--- src/rtl/ecc_pkg.sv ---
// Shared constants and the bit-position map for the Hamming SEC(38,32) code.
// Latency: n/a (package). Backpressure: n/a.
// Codeword layout: [37:32] check bits (check k at position 2^k), [31:0] data
// (data[0] at position 3 ... data[31] at position 38).
package ecc_pkg;

    localparam int ECC_DATA_W  = 32;
    localparam int ECC_CHK_W   = 6;
    localparam int ECC_CW_W    = 38;
    localparam int ECC_MAX_POS = 38;

    typedef logic [ECC_CW_W-1:0]  cw_t;
    typedef logic [ECC_CHK_W-1:0] syn_t;

    localparam syn_t ECC_MAX_SYN = syn_t'(ECC_MAX_POS);

    // Hamming position (1..38) of codeword bit idx. Check bits sit at the
    // powers of two; data bits fill the remaining positions in ascending order.
    // Only ever called with elaboration-time constants, so it folds away.
    function automatic syn_t bit_pos(input int idx);
        syn_t pos;
        int   n;
        pos = '0;
        n   = 0;
        if (idx >= ECC_DATA_W) begin
            pos = syn_t'(1 << (idx - ECC_DATA_W));
        end else begin
            for (int q = 3; q <= ECC_MAX_POS; q++) begin
                if ((q & (q - 1)) != 0) begin
                    if (n == idx) pos = syn_t'(q);
                    n++;
                end
            end
        end
        return pos;
    endfunction

endpackage

--- src/rtl/ecc_syndrome.sv ---
// Hamming syndrome: XOR of the position indices of every set codeword bit.
// Latency: combinational. Backpressure: none.
// Ports: cw (38-bit codeword in), syn (6-bit syndrome out).
module ecc_syndrome
    import ecc_pkg::*;
(
    input  logic [ECC_CW_W-1:0]  cw,
    output logic [ECC_CHK_W-1:0] syn
);

    syn_t term [ECC_CW_W];

    for (genvar i = 0; i < ECC_CW_W; i++) begin : g_term
        assign term[i] = cw[i] ? bit_pos(i) : '0;
    end

    always_comb begin
        syn = '0;
        for (int i = 0; i < ECC_CW_W; i++) begin
            syn = syn ^ term[i];
        end
    end

endmodule

--- src/rtl/ecc_sec_dec.sv ---
// Hamming SEC(38,32) decoder: corrects single-bit errors, flags syndromes 39..63.
// Latency: 2 cycles dec_vld_i -> dec_vld_o. Backpressure: none, one word per cycle.
// Ports: clk, rst (async active-high); dec_vld_i/dec_in in; dec_vld_o/dec_out,
//   dec_sec_err, dec_unc_err, dec_err_pos (raw syndrome) out; sec_cnt/unc_cnt
//   saturating error counters cleared by cnt_clr. Counters exist only when
//   ECC_DEC_CNT_EN is defined; otherwise they read 0 and cnt_clr is ignored.
module ecc_sec_dec
    import ecc_pkg::*;
(
    input  logic                 clk,
    input  logic                 rst,
    input  logic                 dec_vld_i,
    input  logic [ECC_CW_W-1:0]  dec_in,
    input  logic                 cnt_clr,
    output logic [ECC_CW_W-1:0]  dec_out,
    output logic                 dec_vld_o,
    output logic                 dec_sec_err,
    output logic                 dec_unc_err,
    output logic [ECC_CHK_W-1:0] dec_err_pos,
    output logic [7:0]           sec_cnt,
    output logic [7:0]           unc_cnt
);

    // ---------------- stage 1: syndrome + codeword ----------------
    syn_t syn_c;
    logic s1_vld;
    cw_t  s1_cw;
    syn_t s1_syn;

    ecc_syndrome u_syndrome (
        .cw  (dec_in),
        .syn (syn_c)
    );

    always_ff @(posedge clk or posedge rst) begin
        if (rst) begin
            s1_vld <= 1'b0;
            s1_cw  <= '0;
            s1_syn <= '0;
        end else begin
            s1_vld <= dec_vld_i;
            if (dec_vld_i) begin
                s1_cw  <= dec_in;
                s1_syn <= syn_c;
            end
        end
    end

    // ---------------- correction ----------------
    // At most one bit matches a syndrome in 1..38; 0 and 39..63 match nothing,
    // so those words pass through unmodified.
    cw_t  flip;
    cw_t  corr_cw;
    logic sec_c;
    logic unc_c;

    for (genvar i = 0; i < ECC_CW_W; i++) begin : g_flip
        assign flip[i] = (s1_syn == bit_pos(i));
    end

    assign corr_cw = s1_cw ^ flip;
    assign sec_c   = (s1_syn != '0) && (s1_syn <= ECC_MAX_SYN);
    assign unc_c   = (s1_syn > ECC_MAX_SYN);

    // ---------------- stage 2: corrected word + status ----------------
    // Word and syndrome hold across bubbles; the flags drop to 0.
    always_ff @(posedge clk or posedge rst) begin
        if (rst) begin
            dec_vld_o   <= 1'b0;
            dec_out     <= '0;
            dec_err_pos <= '0;
            dec_sec_err <= 1'b0;
            dec_unc_err <= 1'b0;
        end else begin
            dec_vld_o <= s1_vld;
            if (s1_vld) begin
                dec_out     <= corr_cw;
                dec_err_pos <= s1_syn;
                dec_sec_err <= sec_c;
                dec_unc_err <= unc_c;
            end else begin
                dec_sec_err <= 1'b0;
                dec_unc_err <= 1'b0;
            end
        end
    end

    // ---------------- error counters ----------------
`ifdef ECC_DEC_CNT_EN
    // Counts follow the visible output, so they update the cycle after the
    // flagged word appears. Clear wins over a coincident increment.
    always_ff @(posedge clk or posedge rst) begin
        if (rst) begin
            sec_cnt <= '0;
            unc_cnt <= '0;
        end else if (cnt_clr) begin
            sec_cnt <= '0;
            unc_cnt <= '0;
        end else begin
            if (dec_vld_o && dec_sec_err && (sec_cnt != 8'hFF))
                sec_cnt <= sec_cnt + 8'd1;
            if (dec_vld_o && dec_unc_err && (unc_cnt != 8'hFF))
                unc_cnt <= unc_cnt + 8'd1;
        end
    end
`else
    logic unused_cnt_clr;
    assign unused_cnt_clr = cnt_clr;
    assign sec_cnt        = '0;
    assign unc_cnt        = '0;
`endif

endmodule

--- config.mk ---
export PLATFORM = asap7
export DESIGN_NAME = ecc_sec_dec
export DESIGN_NICKNAME = d
export VERILOG_FILES = /design/src/rtl/ecc_pkg.sv /design/src/rtl/ecc_syndrome.sv /design/src/rtl/ecc_sec_dec.sv
export SDC_FILE = /design/constraint.sdc
export NUM_CORES = 1
export LEC_CHECK = 0
export BUFFER_PORTS_ARGS = -buffer_cell BUFx2_ASAP7_75t_R
export CORE_ASPECT_RATIO = 1.25
export CORE_MARGIN = 1.2
export CORE_UTILIZATION = 50
export CORNER = BC
export DETAILED_ROUTE_END_ITERATION = 7
export GPL_TIMING_DRIVEN = 0
export MAX_ROUTING_LAYER = M5
export PLACE_DENSITY = 0.76
export SYNTH_ARGS = -nofsm -noshare
export SYNTH_HDL_FRONTEND = slang
export SYNTH_HIERARCHICAL = 1
export SYNTH_MINIMUM_KEEP_SIZE = 0
export SYNTH_SLANG_ARGS = --single-unit
--- constraint.sdc ---
# times in ps, capacitances in fF
create_clock -name clk -period 405 [get_ports clk]
set_clock_uncertainty 20 [all_clocks]
set_input_delay 60.75 -clock clk [delete_from_list [all_inputs] [get_ports clk]]
set_output_delay 60.75 -clock clk [all_outputs]
set_load 1 [all_outputs]
Word-level counts from Yosys, hierarchy flattened
Index checks and enable logic that the tools add are counted.

storage, ports and cells
  bits in latches = 0
  register bits = 92
  memories = 0
  RAM bits = 0
  memory bits (read-only) = 0
  word-level logic and storage cells = 128

operators by class
  multiply operators = 0
  equality and inequality tests = 38
  order comparisons = 2
  $add $sub $neg = 0
  reduce and logical (&&, ||, !) cells = 2
  shift operators = 0
  multiplexer cells = 40
  bitwise logic cells = 38
  divide/modulo/power cells = 0

operators with widths
  operator                                               number
  XOR 6 bit                                              37
  equality test 6 x 5 -> 1 bit (second input constant)   16
  2-to-1 mux 5 bit                                       16
  equality test 6 x 4 -> 1 bit (second input constant)   8
  equality test 6 bit (second input constant)            7
  2-to-1 mux 6 bit                                       7
  XOR 38 bit                                             1
  2-to-1 mux 4 bit                                       8
  equality test 6 x 3 -> 1 bit (second input constant)   4
  equality test 6 x 2 -> 1 bit (second input constant)   2
  2-to-1 mux 3 bit                                       4
  equality test 6 x 1 -> 1 bit (second input constant)   1
  greater-than comparator 6 bit (second input constant)  1
  <= comparator 6 bit (second input constant)            1
  nonzero test 6 bit                                     1
  2-to-1 mux 2 bit                                       2
  2-to-1 mux 1 bit                                       3
  logical AND 1 bit                                      1

Logic depth before layout (Yosys ltp)
Gate-level depths: netlist of the first run.

  depth after elaboration = 38
  gate-level depth with buffers = 6
  mapped depth without buffers = 6

By module
The synthesis of the first run kept the hierarchy.

modules (own cells, without submodules)
  module        cells an instance  seq. area each (sq um)  area each (sq um)  times used
  ecc_sec_dec   469                34.875                  70.859             1
  ecc_syndrome  64                 0.000                   10.862             1

Worst setup path before layout of the first run
Ideal clock, no wire load.

  kind = input-to-reg
  start = input port dec_in[25]
  end = register s1_syn[2]
  path buffers = 0
  data arrival time = 173.8 ps
  stages = 6
  setup time = 14.7 ps
  setup slack = 196.6 ps
  cell sequence = XNOR2x1 -> XNOR2x1 -> XNOR2x1 -> XNOR2x1 -> XNOR2x1 -> OA21x2

on the way
  longest elaborated chain between the ends = 14

RTL lines
  what                     line                source
  start: declaration       ecc_sec_dec.sv:13   input logic [ECC_CW_W-1:0] dec_in,
  2-to-1 mux 5 bit         ecc_syndrome.sv:14  assign term[i] = cw[i] ? bit_pos(i) : '0;
  XOR 6 bit (13 in a row)  ecc_syndrome.sv:20  syn = syn ^ term[i];
  named net syn_c[2]       ecc_sec_dec.sv:25   syn_t syn_c;
  end signal: assignment   ecc_sec_dec.sv:44   s1_syn <= syn_c;
  end: declaration         ecc_sec_dec.sv:28   syn_t s1_syn;

The timed path passes the listed nets, and every way through them passes these cells.
A chain may end at the register's enable or synchronous reset.

Worst setup path in the final report of the first run
  start = register dec_err_pos[5]
  end = output port dec_err_pos[5]

RTL lines
  what                      line               source
  start: declaration        ecc_sec_dec.sv:19  output logic [ECC_CHK_W-1:0] dec_err_pos,
  start signal: assignment  ecc_sec_dec.sv:78  dec_err_pos <= s1_syn;

No word-level cell between the ends.

==> results.txt, run 1 <==
----------------------------------------------------
[STA]
  Slew Limit Headroom ... 65.4%
  Shortest clock period the worst path allows after layout ... 200 ps
  Final hold viol count ... 0
  Fraction of the cycle the final worst path needs ... 49.3%
  Worst-Margin Slew ... 111 ps
  Setup violations, final ... 0
  Setup repair after global routing missed its margin ... no
  Setup TNS Final ... 0 ps
  Achievable Freq ... 5010 MHz
  Final-report max-slew violation count ... 0

[Clock network]
  Maximum clock insertion buffer count ... 2
  TritonCTS clock tree ... built
  CTS Sinks ... 92
  CTS root buf ... BUFx4_ASAP7_75t_R
  Clock latency on the worst-skew pair ... 51 ps
  TritonCTS Buffers ... 9
  Clock input transition at the sequential cells of the worst setup and hold paths ... 21 ps
  Max H-tree Level ... 3

[Floorplanning]
  Number of top-level design ports ... 105
  Full die area ... 231 um^2
  Count of standard-cell rows ... 52
  Starting density of the core ... 51.3%
  Core Box Area ... 159 um^2
  Chip Width ... 13.8 um
  Die span in y ... 16.7 um

[Min path]
  Worst hold path type ... in -> reg
  Hold Path Origin ... dec_vld_i
  Hold depth ... 2
  Worst Hold End ... s1_vld$_DFF_PP0_

[Synthesis]
  Count of different cell masters after synthesis ... 29
  Synthesis Warnings ... 33
  Cell with the most instances after synthesis ... DFFASRHQNx1_ASAP7_75t_R
  Most area-hungry cell type in the Yosys netlist ... DFFASRHQNx1_ASAP7_75t_R
  Top cells by instance count after synthesis ... DFFASRHQNx1_ASAP7_75t_R (92), NAND2x1_ASAP7_75t_R (54), XNOR2x1_ASAP7_75t_R (54)
  Async SR Flop Fraction ... 100%
  Share of Yosys cell area claimed by the top area cell type ... 42.7%
  Post-synth design cell area ... 81.7 um^2
  Primary FF master, synth ... DFFASRHQNx1_ASAP7_75t_R
  Portion of the post-synthesis area used by sequential elements ... 42.7%
  Top cells by area, synth ... DFFASRHQNx1_ASAP7_75t_R (43%), XNOR2x1_ASAP7_75t_R (12%), XNOR2x2_ASAP7_75t_R (6.3%), OA21x2_ASAP7_75t_R (6.2%), NAND2x1_ASAP7_75t_R (5.8%)
  Post-Syn Instances ... 533
  Average footprint of a synthesized cell ... 0.153 um^2
  Yosys reg bits ... 92

[Drt]
  Routed M2 length ... 588 um
  Post-DR wirelength/cell ... 1.92 um
  Wire length on M3 ... 847 um
  Avg Vias per Cell ... 6.11
  Wirelength, routed ... 1.63 mm
  Detailed router's first-iteration violation count ... 141
  Count of TritonRoute iterations in the first routing pass ... 4
  Post-DRT Antenna Nets ... 0
  Drt drc ... 0
  Routed vias ... 5186
  M4 WL ... 107 um

[Worst setup path]
  Slowest CP cell ... DFFASRHQNx1_ASAP7_75t_R
  Cell class contributing the biggest share of worst-path delay ... flip-flops
  Element type at the critical path start ... register
  Ordered list of cells on the worst path ... INVx1, BUFx2
  CP required ... 324 ps
  Worst r2r path cells ... 4
  Crit end category ... output pin
  Critical Setup Path Class ... reg -> out
  Critical path buffer and inverter count ... 2
  Maximum fanout along the worst path ... 2
  Data arrival time at the worst-slack endpoint ... 119 ps
  Reg2Reg Capture Point ... dec_out[29]$_DFFE_PP0P_
  Reg-to-Reg Start ... s1_syn[4]$_DFFE_PP0P_
  Largest stage delay, worst path ... 48 ps
  Flop2flop setup slack ... 207 ps

[Layout]
  Antenna Cells ... 0
  Final nets ... 782
  Filler cells ... 895
  Proportion of layout cells with a drive suffix above 1 ... 41.7%
  Layout area overhead ... 20.1%
  Final cell utilization of the core ... 61.6%

[Global routing]
  Pin count of the biggest net entering global routing ... 40
  Total congestion overflow after global routing ... 0
  Number of global-route vias before repair ... 4971
  Tot GR Track Use ... 11.3%
  Global-route wire length before repair ... 2.55 mm

[Placed design]
  Post-DP HPWL ... 1.39 mm
  Number of port buffers ... 87
  RePlAce Congestion ... 0.616

[Run status]
  Status ... finished clean

[Power]
  Static leakage ... 52.7 nW
  Worst IR drop on VDD ... 0.00310 V
  Power density over the cells ... 11800 nW/um^2

[Flow run]
  Maxcap violations ... 0

----------------------------------------------------
-- worst reg2reg max path, stage delays in order (launching register included) --
cell and delay (ps):
DFFASRHQNx1_ASAP7_75t_R 61, BUFx2_ASAP7_75t_R 32, AND5x1_ASAP7_75t_R 38, XNOR2x1_ASAP7_75t_R 18, AO21x2_ASAP7_75t_R 17
-- through the flow --
step	power, mW	std cells	setup WS (ps)	instance area, um^2	hold slack, ps
floorplan	0.857	639	156	86.4	25.4
global placement	0.952	830	104	95.7	27.3
detailed placement	0.959	832	170	96.4	27.9
CTS	1.16	849	203	98.1	2.09
global route	1.19	849	199	98.1	1.13
finish	1.16	849	205	98.1	3.06
-- where the power goes --
part,total [mW],internal (mW),switching (mW)
Sequential,0.414,0.367,0.0464
Clock,0.205,0.0800,0.125
Combinational,0.538,0.269,0.270
-- metal layers --
metal	vias to the layer above	GRT usage, %	share of wire, %
M6	0	-	0
M3	318	18.6	52
M4	74	1.63	6.6
M2	2872	18.7	36
M1	1922	-	-
M5	0	3.32	5.1
M7	-	-	0
-- state kept, by name (all words and copies together) (netlist names) --
register     cells
dec_vld_o        1
dec_sec_err      1
dec_unc_err      1
s1_vld           1
dec_out         38
s1_syn           6
dec_err_pos      6
s1_cw           38
-- cell usage in the layout, fill, tap and decap left out, drive strengths merged --
cell       Yosys  routed
AND2          43      43
AND3           3       3
AND4          12      12
AND5          17      17
AO21          31      31
AO31           8       8
BUF           46     146
DFFASRHQN     92      92
INV           57      63
NAND2         54      54
NOR2           3       3
OA21          50      50
OAI21          8       8
OR3            9       9
OR4            4       4
TIEHI          1      92
TIELO          1      16
XNOR2         86      86
XOR2           8       8
-- cells by family (layout without fill, tap and decap cells) --
group	after synthesis	after routing	share of synthesized area, %
compound gates	97	97	13.2
xor+xnor	94	94	19.5
flops	92	92	42.7
other cells	2	108	0.107
simple gates	145	145	16.6
buf+inv	103	209	7.96
-- how the worst max path moves through the flow --
stage / startpoint / to / slack (ps) / depth (start not counted)
3_5_place_dp: dec_in[17] / s1_syn[4]$_DFFE_PP0P_ / 170 / 7
4_1_cts: dec_err_pos[5]$_DFFE_PP0P_ / dec_err_pos[5] / 203 / 2
2_1_floorplan: rst / dec_err_pos[0]$_DFFE_PP0P_ / 156 / 1
6_report: dec_err_pos[5]$_DFFE_PP0P_ / dec_err_pos[5] / 205 / 2
3_3_place_gp: rst / s1_cw[29]$_DFFE_PP0P_ / 104 / 2
5_1_grt: dec_err_pos[5]$_DFFE_PP0P_ / dec_err_pos[5] / 199 / 2
-- final cells by class --
type	count	area [um^2]	area share, %
Tap cell	104	3.03	3.09
Clock inverter	6	0.525	0.535
Tie cell	108	4.72	4.81
Buffer	46	3.88	3.95
Timing Repair Buffer	90	7.06	7.19
Inverter	57	2.64	2.69
Clock buffer	10	1.15	1.17
Sequential cell	92	34.9	35.5
Multi-Input combinational cell	336	40.3	41.0
-- timing repair --
item	CTS	global route
hold buffers	1	0
endpoints found under the hold margin	1	0
setup buffers	0	0
endpoints found under the setup margin	0	0
gates resized for setup	0	0
Power figures use the tool's default switching activity.
==> run 2, diff against run 1 <==
--- a/config.mk
+++ b/config.mk
@@ -13,7 +13,7 @@
 export DETAILED_ROUTE_END_ITERATION = 7
 export GPL_TIMING_DRIVEN = 0
 export MAX_ROUTING_LAYER = M5
-export PLACE_DENSITY = 0.76
+export PLACE_DENSITY = 0.79
 export SYNTH_ARGS = -nofsm -noshare
 export SYNTH_HDL_FRONTEND = slang
 export SYNTH_HIERARCHICAL = 1
==> constraint.sdc (replaced) <==
# times in ps, capacitances in fF
create_clock -name clk -period 180 [get_ports clk]
set_clock_uncertainty 20 [all_clocks]
set_input_delay 27 -clock clk [delete_from_list [all_inputs] [get_ports clk]]
set_output_delay 27 -clock clk [all_outputs]
set_load 1 [all_outputs]
==> run 2 against run 1 <==
Net effect: the run now ends with setup timing unresolved; power grew to 2.6 times the previous value; sequential share of layout area shrank 4.4 points; clock power grew 150%; final cell count grew 16%; final area grew 14%; via count grew 14%; critical path depth grew 2; sequential power grew 130%; routed wire length grew 16%; non-clock buffer count grew 134; worst hold slack lost 2.6 ps; global-route usage grew 1.4 points; critical path type is now reg -> reg; largest cell class unchanged; highest routed layer unchanged.
==> results.txt, run 2 (synthesis gave the netlist of run 1 again) <==
----------------------------------------------------
[Drt]
  Wire length on M3 ... 1.05 mm (+24%)
  Count of TritonRoute iterations in the first routing pass ... 4 (unchanged)
  Routed vias ... 5917 (+14%)
  Avg Vias per Cell ... 6.02 (-1.5%)
  Detailed router's first-iteration violation count ... 115 (-18%)
  Wirelength, routed ... 1.89 mm (+16%)
  Drt drc ... 0 (unchanged)
  Post-DR wirelength/cell ... 1.92 um (+0.23%)
  Post-DRT Antenna Nets ... 0 (unchanged)
  M4 WL ... 149 um (+39%)
  Routed M2 length ... 622 um (+5.8%)

[Worst setup path]
  Data arrival time at the worst-slack endpoint ... 212 ps (+94 ps)
  Slowest CP cell ... DFFASRHQNx1_ASAP7_75t_R
  Crit end category ... register
  CP required ... 196 ps (-129 ps)
  Maximum fanout along the worst path ... 9 (+7)
  Largest stage delay, worst path ... 64 ps (+16 ps)
  Element type at the critical path start ... register
  Ordered list of cells on the worst path ... NOR2x2, AND5x1, XNOR2x2, AO21x2
  Critical Setup Path Class ... reg -> reg

[Layout]
  Top library cells by usage in the layout, fill and taps aside ... BUFx2_ASAP7_75t_R (236), DFFASRHQNx1_ASAP7_75t_R (92), TIEHIx1_ASAP7_75t_R (92)
  Filler cells ... 734 (-18%)
  Final cell utilization of the core ... 70.4% (+8.7 points)
  Multi-input gate area in the final layout ... 42.9 um^2 (+6.7%)
  Final nets ... 916 (+17%)
  Biggest registers after layout ... dec_out x38, s1_cw x38
  Post-route cell area ... 112 um^2 (+14%)
  Commonest non-fill, non-tap cell in the layout ... BUFx2_ASAP7_75t_R
  Layout area overhead ... 37.1%
  Register Area ... 34.9 um^2 (unchanged)
  Proportion of layout cells with a drive suffix above 1 ... 52.6% (+11 points)
  Antenna Cells ... 0 (unchanged)

[Clock network]
  Clock input transition at the sequential cells of the worst setup and hold paths ... 21 ps (about the same)
  CTS Sinks ... 92 (unchanged)
  TritonCTS clock tree ... built
  Clock latency on the worst-skew pair ... 49 ps (about the same)
  CTS root buf ... BUFx4_ASAP7_75t_R
  TritonCTS Buffers ... 9 (unchanged)
  Max H-tree Level ... 3 (unchanged)
  Maximum clock insertion buffer count ... 2 (unchanged)

[Power]
  Net load switching power ... 1.13 mW (+160%)
  Combinational cell fraction of total power ... 52.4% (+5.9 points)
  Static leakage ... 61.5 nW (+17%)
  Cell internal power dissipation ... 1.91 mW (+170%)
  Share of total power consumed by net switching ... 37.1% (-0.98 points)
  Power density over the cells ... 27200 nW/um^2 (+130%)
  Clk network pwr share ... 16.7% (-1.0 points)
  Worst IR drop on VDD ... 0.00793 V (+160%)
  Sequential share of power ... 30.9% (-4.9 points)

[STA]
  Setup repair after global routing missed its margin ... yes
  Achievable Freq ... 5080 MHz
  Slew Limit Headroom ... 81.2% (+16 points)
  Final-report max-slew violation count ... 0 (unchanged)
  Worst-Margin Slew ... 60.2 ps (-50.6 ps)
  Final hold viol count ... 0 (unchanged)
  Setup violations, final ... 39 (+39)
  Shortest clock period the worst path allows after layout ... 197 ps
  Fraction of the cycle the final worst path needs ... 109%
  Setup TNS Final ... -378 ps (-378 ps)
  Worst Setup Slack, final ... -16.8 ps (-222 ps)

[Global routing]
  Tot GR Track Use ... 12.7% (+1.4 points)
  Total congestion overflow after global routing ... 0 (unchanged)
  Pin count of the biggest net entering global routing ... 93 (+130%)
  Number of global-route vias before repair ... 5514 (+11%)
  Global-route wire length before repair ... 2.89 mm (+13%)

[Run status]
  Status ... complete, but fails checks
  Violations in the final reports ... setup timing

[Min path]
  Worst hold path type ... in -> reg

[Floorplanning]
  Number of top-level design ports ... 105 (unchanged)
  Chip Width ... 13.8 um (unchanged)
  Die span in y ... 16.7 um (unchanged)
  Core Box Area ... 159 um^2 (unchanged)
  Starting density of the core ... 51.3% (unchanged)
  Full die area ... 231 um^2 (unchanged)
  Count of standard-cell rows ... 52 (unchanged)

[Placed design]
  Number of port buffers ... 87 (unchanged)
  RePlAce Congestion ... 0.636 (+3.2%)
  Placed inst area ... 95.8 um^2 (-0.56%)
  Post-DP HPWL ... 1.37 mm (-0.99%)

[Flow run]
  Maxcap violations ... 0 (unchanged)

----------------------------------------------------
==> run 2: worst paths after layout <==
| check | endpoint | cells past startpoint | slack [ps] | start |
|---|---|---|---|---|
| max in group asynchronous | s1_syn[2]$_DFFE_PP0P_ | 6 | 98 | rst |
| worst min register to register | dec_err_pos[3]$_DFFE_PP0P_ | 2 | 27 | dec_err_pos[3]$_DFFE_PP0P_ |
| min in group asynchronous | dec_out[10]$_DFFE_PP0P_ | 6 | 11 | rst |
| worst max register to register | dec_out[21]$_DFFE_PP0P_ | 4 | -17 | s1_syn[1]$_DFFE_PP0P_ |
| worst min-delay path | s1_cw[28]$_DFFE_PP0P_ | 4 | 0.5 | dec_in[28] |
| worst max-delay path | dec_out[21]$_DFFE_PP0P_ | 4 | -17 | s1_syn[1]$_DFFE_PP0P_ |
==> run 2: timing repair <==
item | 4_1_cts | 5_1_grt
gates resized for setup | 29 | 20
endpoints found under the hold margin | 41 | 18
cloned | 3 | 1
setup buffers | 14 | 5
endpoints found under the setup margin | 37 | 40
pin swaps | 15 | 18
hold buffers | 106 | 6
==> run 2: metrics by stage <==
stage	power, mW	setup slack (ps)	hold slack, ps	cells
4_1_cts	2.90	-12.6	0.202	969
6_report	3.04	-16.8	0.463	983
3_5_place_dp	2.17	-20.2	9.79	830
2_1_floorplan	1.93	-5.23	-2.97	639
3_3_place_gp	2.14	-19.5	9.96	830
5_1_grt	3.11	-19.9	0.181	983
==> run 2: power groups by stage <==
stage | clock (mW) | combinational [mW] | sequential (mW)
finish | 0.507 | 1.60 | 0.940
floorplan | 0 | 0.995 | 0.939
global placement | 0 | 1.19 | 0.951
global route | 0.525 | 1.64 | 0.947
detailed placement | 0 | 1.21 | 0.956
CTS | 0.502 | 1.47 | 0.933
==> run 2: layout make-up <==
type / instances / share of cell area [%]
timing repair buffer: 224 / 15.8
tap: 104 / 2.71
multi-input combinational: 336 / 38.3
clock buffer: 14 / 1.56
sequential: 92 / 31.1
inverter: 57 / 2.39
buffer: 46 / 3.76
clock inverter: 2 / 0.156
tie: 108 / 4.22
==> run 2: metal layers <==
layer / share of wire [%] / track usage [%] / up-vias
M1: - / - / 2194
M2: 33 / 20.1 / 3215
M3: 56 / 22.0 / 440
M4: 7.9 / 2.06 / 68
M5: 3.4 / 3.03 / 0
M6: 0 / - / 0
M7: 0 / - / -
==> run 2: critical path: cells and delay by family, from the launching register on <==
kind                      cells  cell delay [ps]
AOI/OAI and AO/OA             1               14
xor gates and xnor gates      1               22
DFF                           1               64
and+or+nand+nor               2               61
==> run 3, diff against run 2 <==
--- a/config.mk
+++ b/config.mk
@@ -5,6 +5,8 @@
 export SDC_FILE = /design/constraint.sdc
 export NUM_CORES = 1
 export LEC_CHECK = 0
+export ABC_AREA = 1
+export ABC_CLOCK_PERIOD_IN_PS = 180
 export BUFFER_PORTS_ARGS = -buffer_cell BUFx2_ASAP7_75t_R
 export CORE_ASPECT_RATIO = 1.25
 export CORE_MARGIN = 1.2
@@ -13,7 +15,7 @@
 export DETAILED_ROUTE_END_ITERATION = 7
 export GPL_TIMING_DRIVEN = 0
 export MAX_ROUTING_LAYER = M5
-export PLACE_DENSITY = 0.79
+export PLACE_DENSITY = 0.78
 export SYNTH_ARGS = -nofsm -noshare
 export SYNTH_HDL_FRONTEND = slang
 export SYNTH_HIERARCHICAL = 1
==> run 3 against run 2 <==
Net effect: the run ends with hold timing, setup timing unresolved; critical path depth up 3; sequential power down 7.3%; area after synthesis up 17%; clock power down 14%; sequential share of layout area down 4.2 points; die area up 14%; worst setup slack better by 5.5 ps; final cell count up 21%; first-iteration DRC count up 7.0%; global-route usage up 0.38 points; core utilization down 0.90 points; maximum frequency up 2.9%; largest cell class unchanged; highest routed layer unchanged.
==> results.txt, run 3 <==
----------------------------------------------------
[STA]
  Worst-Margin Slew ... 63.3 ps (+3.17 ps)
  Worst Hold Slack ... -0.556 ps (-1.02 ps)
  Setup violations, final ... 38 (-2.6%)
  Achievable Freq ... 5230 MHz (+2.9%)
  Fraction of the cycle the final worst path needs ... 106% (-3.0 points)
  Shortest clock period the worst path allows after layout ... 191 ps (-5.46 ps)
  Setup repair after global routing missed its margin ... yes
  Final hold viol count ... 3 (+3)
  Final-report max-slew violation count ... 0 (unchanged)
  Worst Setup Slack, final ... -11.3 ps (+5.46 ps)
  Slew Limit Headroom ... 80.2% (-0.99 points)

[Drt]
  Post-DR wirelength/cell ... 1.84 um (-4.1%)
  Post-DRT Antenna Nets ... 0 (unchanged)
  Avg Vias per Cell ... 5.90 (-2.0%)
  Detailed router's first-iteration violation count ... 123 (+7.0%)
  Count of TritonRoute iterations in the first routing pass ... 3 (-1)
  Drt drc ... 0 (unchanged)
  Wirelength, routed ... 2.19 mm (+16%)
  Routed vias ... 7015 (+19%)

[Placed design]
  Number of port buffers ... 87 (unchanged)
  Placed instance count ... 1003 (+21%)
  RePlAce Congestion ... 0.607 (-4.6%)
  Post-DP HPWL ... 1.56 mm (+14%)

[Power]
  Static leakage ... 70.7 nW (+15%)
  Total power consumption of the routed design ... 3.52 mW (+16%)
  Worst IR drop on VDD ... 0.00936 V (+18%)
  Power density over the cells ... 27200 nW/um^2 (+0.32%)

[Worst setup path]
  Reg2Reg Capture Point ... dec_out[19]$_DFFE_PP0P_
  Data arrival time at the worst-slack endpoint ... 207 ps (-5 ps)
  Reg-to-Reg Start ... s1_syn[2]$_DFFE_PP0P_
  Flop2flop setup slack ... -11 ps (+5 ps)
  CP required ... 196 ps (about the same)
  Crit end category ... register
  Worst r2r path cells ... 7 (+3)
  Critical Setup Path Class ... reg -> reg
  Maximum fanout along the worst path ... 8 (-1)
  Element type at the critical path start ... register

[Global routing]
  Total congestion overflow after global routing ... 0 (unchanged)
  Tot GR Track Use ... 13.1% (+0.38 points)
  Number of global-route vias before repair ... 6672 (+21%)
  Pin count of the biggest net entering global routing ... 93 (unchanged)
  Global-route wire length before repair ... 3.37 mm (+17%)

[Synthesis]
  Average footprint of a synthesized cell ... 0.137 um^2 (-11%)
  Synthesis Warnings ... 33 (unchanged)
  Synthesized-area fraction occupied by adder cells ... 0% (unchanged)
  Primary FF master, synth ... DFFASRHQNx1_ASAP7_75t_R
  Post-synthesis compound-gate area fraction ... 14.5% (+1.3 points)
  Top cells by area, synth ... DFFASRHQNx1_ASAP7_75t_R (36%), NAND2x1_ASAP7_75t_R (7.7%), NOR2x1_ASAP7_75t_R (7.0%), XOR2x2_ASAP7_75t_R (6.9%), AOI21x1_ASAP7_75t_R (5.5%)
  Cell with the most instances after synthesis ... INVx1_ASAP7_75t_R
  Async SR Flop Fraction ... 100% (unchanged)
  Share of Yosys cell area claimed by the top area cell type ... 36.4% (-6.3 points)
  Fraction of the mapped netlist area in simple logic gates ... 24.8% (+8.3 points)
  Most area-hungry cell type in the Yosys netlist ... DFFASRHQNx1_ASAP7_75t_R
  Yosys reg bits ... 92 (unchanged)
  Count of different cell masters after synthesis ... 30 (+3.4%)
  Post-Syn Instances ... 698 (+31%)
  Post-synth design cell area ... 95.8 um^2 (+17%)
  Top cells by instance count after synthesis ... INVx1_ASAP7_75t_R (94), DFFASRHQNx1_ASAP7_75t_R (92), NAND2x1_ASAP7_75t_R (84)
  Largest family of logic cells by synthesized area ... simple AND/OR/NAND/NOR gates
  Portion of the post-synthesis area used by sequential elements ... 36.4% (-6.3 points)
  Synthesized-area fraction occupied by xor and xnor cells ... 14.7% (-4.8 points)

[Flow run]
  Maxcap violations ... 0 (unchanged)

[Layout]
  Layout area overhead ... 35.1%
  Proportion of layout cells with a drive suffix above 1 ... 42.7% (-9.8 points)
  Antenna Cells ... 0 (unchanged)
  Final nets ... 1114 (+22%)
  Count of non-filler cells in the finished layout ... 1189 (+21%)
  Commonest non-fill, non-tap cell in the layout ... BUFx2_ASAP7_75t_R
  Biggest registers after layout ... dec_out x38, s1_cw x38
  Multi-input gate area in the final layout ... 54.2 um^2 (+26%)
  Top library cells by usage in the layout, fill and taps aside ... BUFx2_ASAP7_75t_R (236), INVx1_ASAP7_75t_R (92), DFFASRHQNx1_ASAP7_75t_R (92), TIEHIx1_ASAP7_75t_R (92), NAND2x1_ASAP7_75t_R (69)
  Filler cells ... 898 (+22%)
  Register Area ... 34.9 um^2 (unchanged)

[Clock network]
  TritonCTS Buffers ... 9 (unchanged)
  Clock input transition at the sequential cells of the worst setup and hold paths ... 23 ps (+2 ps)
  CTS Sinks ... 92 (unchanged)
  Maximum clock insertion buffer count ... 2 (unchanged)
  Max H-tree Level ... 3 (unchanged)
  CTS root buf ... BUFx4_ASAP7_75t_R
  TritonCTS clock tree ... built
  Clock latency on the worst-skew pair ... 51 ps (about the same)

[Floorplanning]
  Starting density of the core ... 51.4% (+0.12 points)
  Chip Width ... 14.8 um (+6.8%)
  Full die area ... 264 um^2 (+14%)
  Number of top-level design ports ... 105 (unchanged)
  Count of standard-cell rows ... 56 (+7.7%)
  Core Box Area ... 186 um^2 (+17%)
  Die span in y ... 17.9 um (+7.1%)

[Run status]
  Status ... complete, but fails checks
  Violations in the final reports ... hold timing, setup timing

[Min path]
  Worst hold path type ... in -> async

----------------------------------------------------
-- run 3: cell types whose count changed in the layout (fill, tap and decap cells not counted), sizes merged, moves of 45 or more --
| cell | delta |
|---|---|
| AOI21 | +45 |
| INV | +54 |
| NOR2 | +79 |
| OA21 | -50 |
| XNOR2 | -70 |
| XOR2 | +61 |
-- run 3: cells by family (layout without fill, tap and decap cells) --
group / after synthesis / in the layout
AOI/OAI and AO/OA: 132 / 132
buffers and inverters: 150 / 423
DFF: 92 / 92
and+or+nand+nor: 237 / 237
other: 2 / 108
xor gates and xnor gates: 85 / 85
-- run 3: area by class of cell --
type | count | share of cell area (%)
Timing Repair Buffer | 257 | 16.4
Tap cell | 112 | 2.52
Sequential cell | 92 | 27.0
Buffer | 44 | 3.31
Clock buffer | 9 | 0.710
Clock inverter | 7 | 0.473
Multi-Input combinational cell | 454 | 41.9
Inverter | 106 | 4.04
Tie cell | 108 | 3.65
-- run 3: metrics by stage --
| stage | hold WS, ps | setup TNS (ps) | utilization (%) | cell area [um^2] | worst slack (ps) |
|---|---|---|---|---|---|
| CTS | 0.189 | -66.6 | 67.5 | 126 | -5.60 |
| finish | -0.556 | -236 | 69.5 | 129 | -11.3 |
| global placement | 8.97 | -653 | 59.5 | 111 | -25.3 |
| floorplan | -2.97 | -167 | - | 101 | -11.3 |
| global route | 0.598 | -318 | 69.5 | 129 | -13.4 |
| detailed placement | 9.35 | -701 | 59.5 | 111 | -26.3 |
-- run 3: worst max path at each step --
stage / startpoint / to / slack [ps] / cells after the start
final: s1_syn[2]$_DFFE_PP0P_ / dec_out[19]$_DFFE_PP0P_ / -11 / 7
after global routing: s1_syn[2]$_DFFE_PP0P_ / dec_out[19]$_DFFE_PP0P_ / -13 / 7
after CTS: s1_syn[1]$_DFFE_PP0P_ / dec_out[16]$_DFFE_PP0P_ / -6 / 7
after detailed placement: s1_syn[5]$_DFFE_PP0P_ / dec_out[22]$_DFFE_PP0P_ / -26 / 7
after global placement: s1_syn[5]$_DFFE_PP0P_ / dec_out[22]$_DFFE_PP0P_ / -25 / 7
after floorplan: s1_syn[5]$_DFFE_PP0P_ / dec_out[21]$_DFFE_PP0P_ / -11 / 7
-- run 3: per-layer routing --
metal | GRT usage (%) | share of wire [%] | wire, um | vias to the layer above
M1 | - | - | - | 2722
M2 | 21.5 | 33 | 728 | 3831
M3 | 22.4 | 55 | 1210 | 402
M4 | 1.92 | 8.6 | 188 | 60
M5 | 2.62 | 2.7 | 60 | 0
M6 | - | 0 | 0 | 0
M7 | - | 0 | 0 | -
-- run 3: what timing repair did --
| action | 4_1_cts | 5_1_grt |
|---|---|---|
| pin swaps | 35 | 27 |
| hold buffers | 112 | 3 |
| gates cloned | 1 | 2 |
| resized for setup | 31 | 31 |
| setup endpoints to repair | 40 | 40 |
| endpoints found under the hold margin | 39 | 18 |
| setup buffers | 40 | 11 |
-- run 3: worst max-delay path, cell delays in order (launching register included) --
cell                     delay, ps
DFFASRHQNx1_ASAP7_75t_R         45
BUFx6f_ASAP7_75t_R              20
BUFx6f_ASAP7_75t_R              15
NAND2x2_ASAP7_75t_R             21
NOR2x2_ASAP7_75t_R              20
NAND3x1_ASAP7_75t_R             14
NAND2x1_ASAP7_75t_R             10
OAI21x1_ASAP7_75t_R              9
-- run 3: power by group --
group | switching, mW | internal (mW) | leakage, nW | total, mW
Clock | 0.289 | 0.146 | 1.14 | 0.435
Sequential | 0.0765 | 0.795 | 10.7 | 0.871
Combinational | 1.19 | 1.03 | 58.9 | 2.22
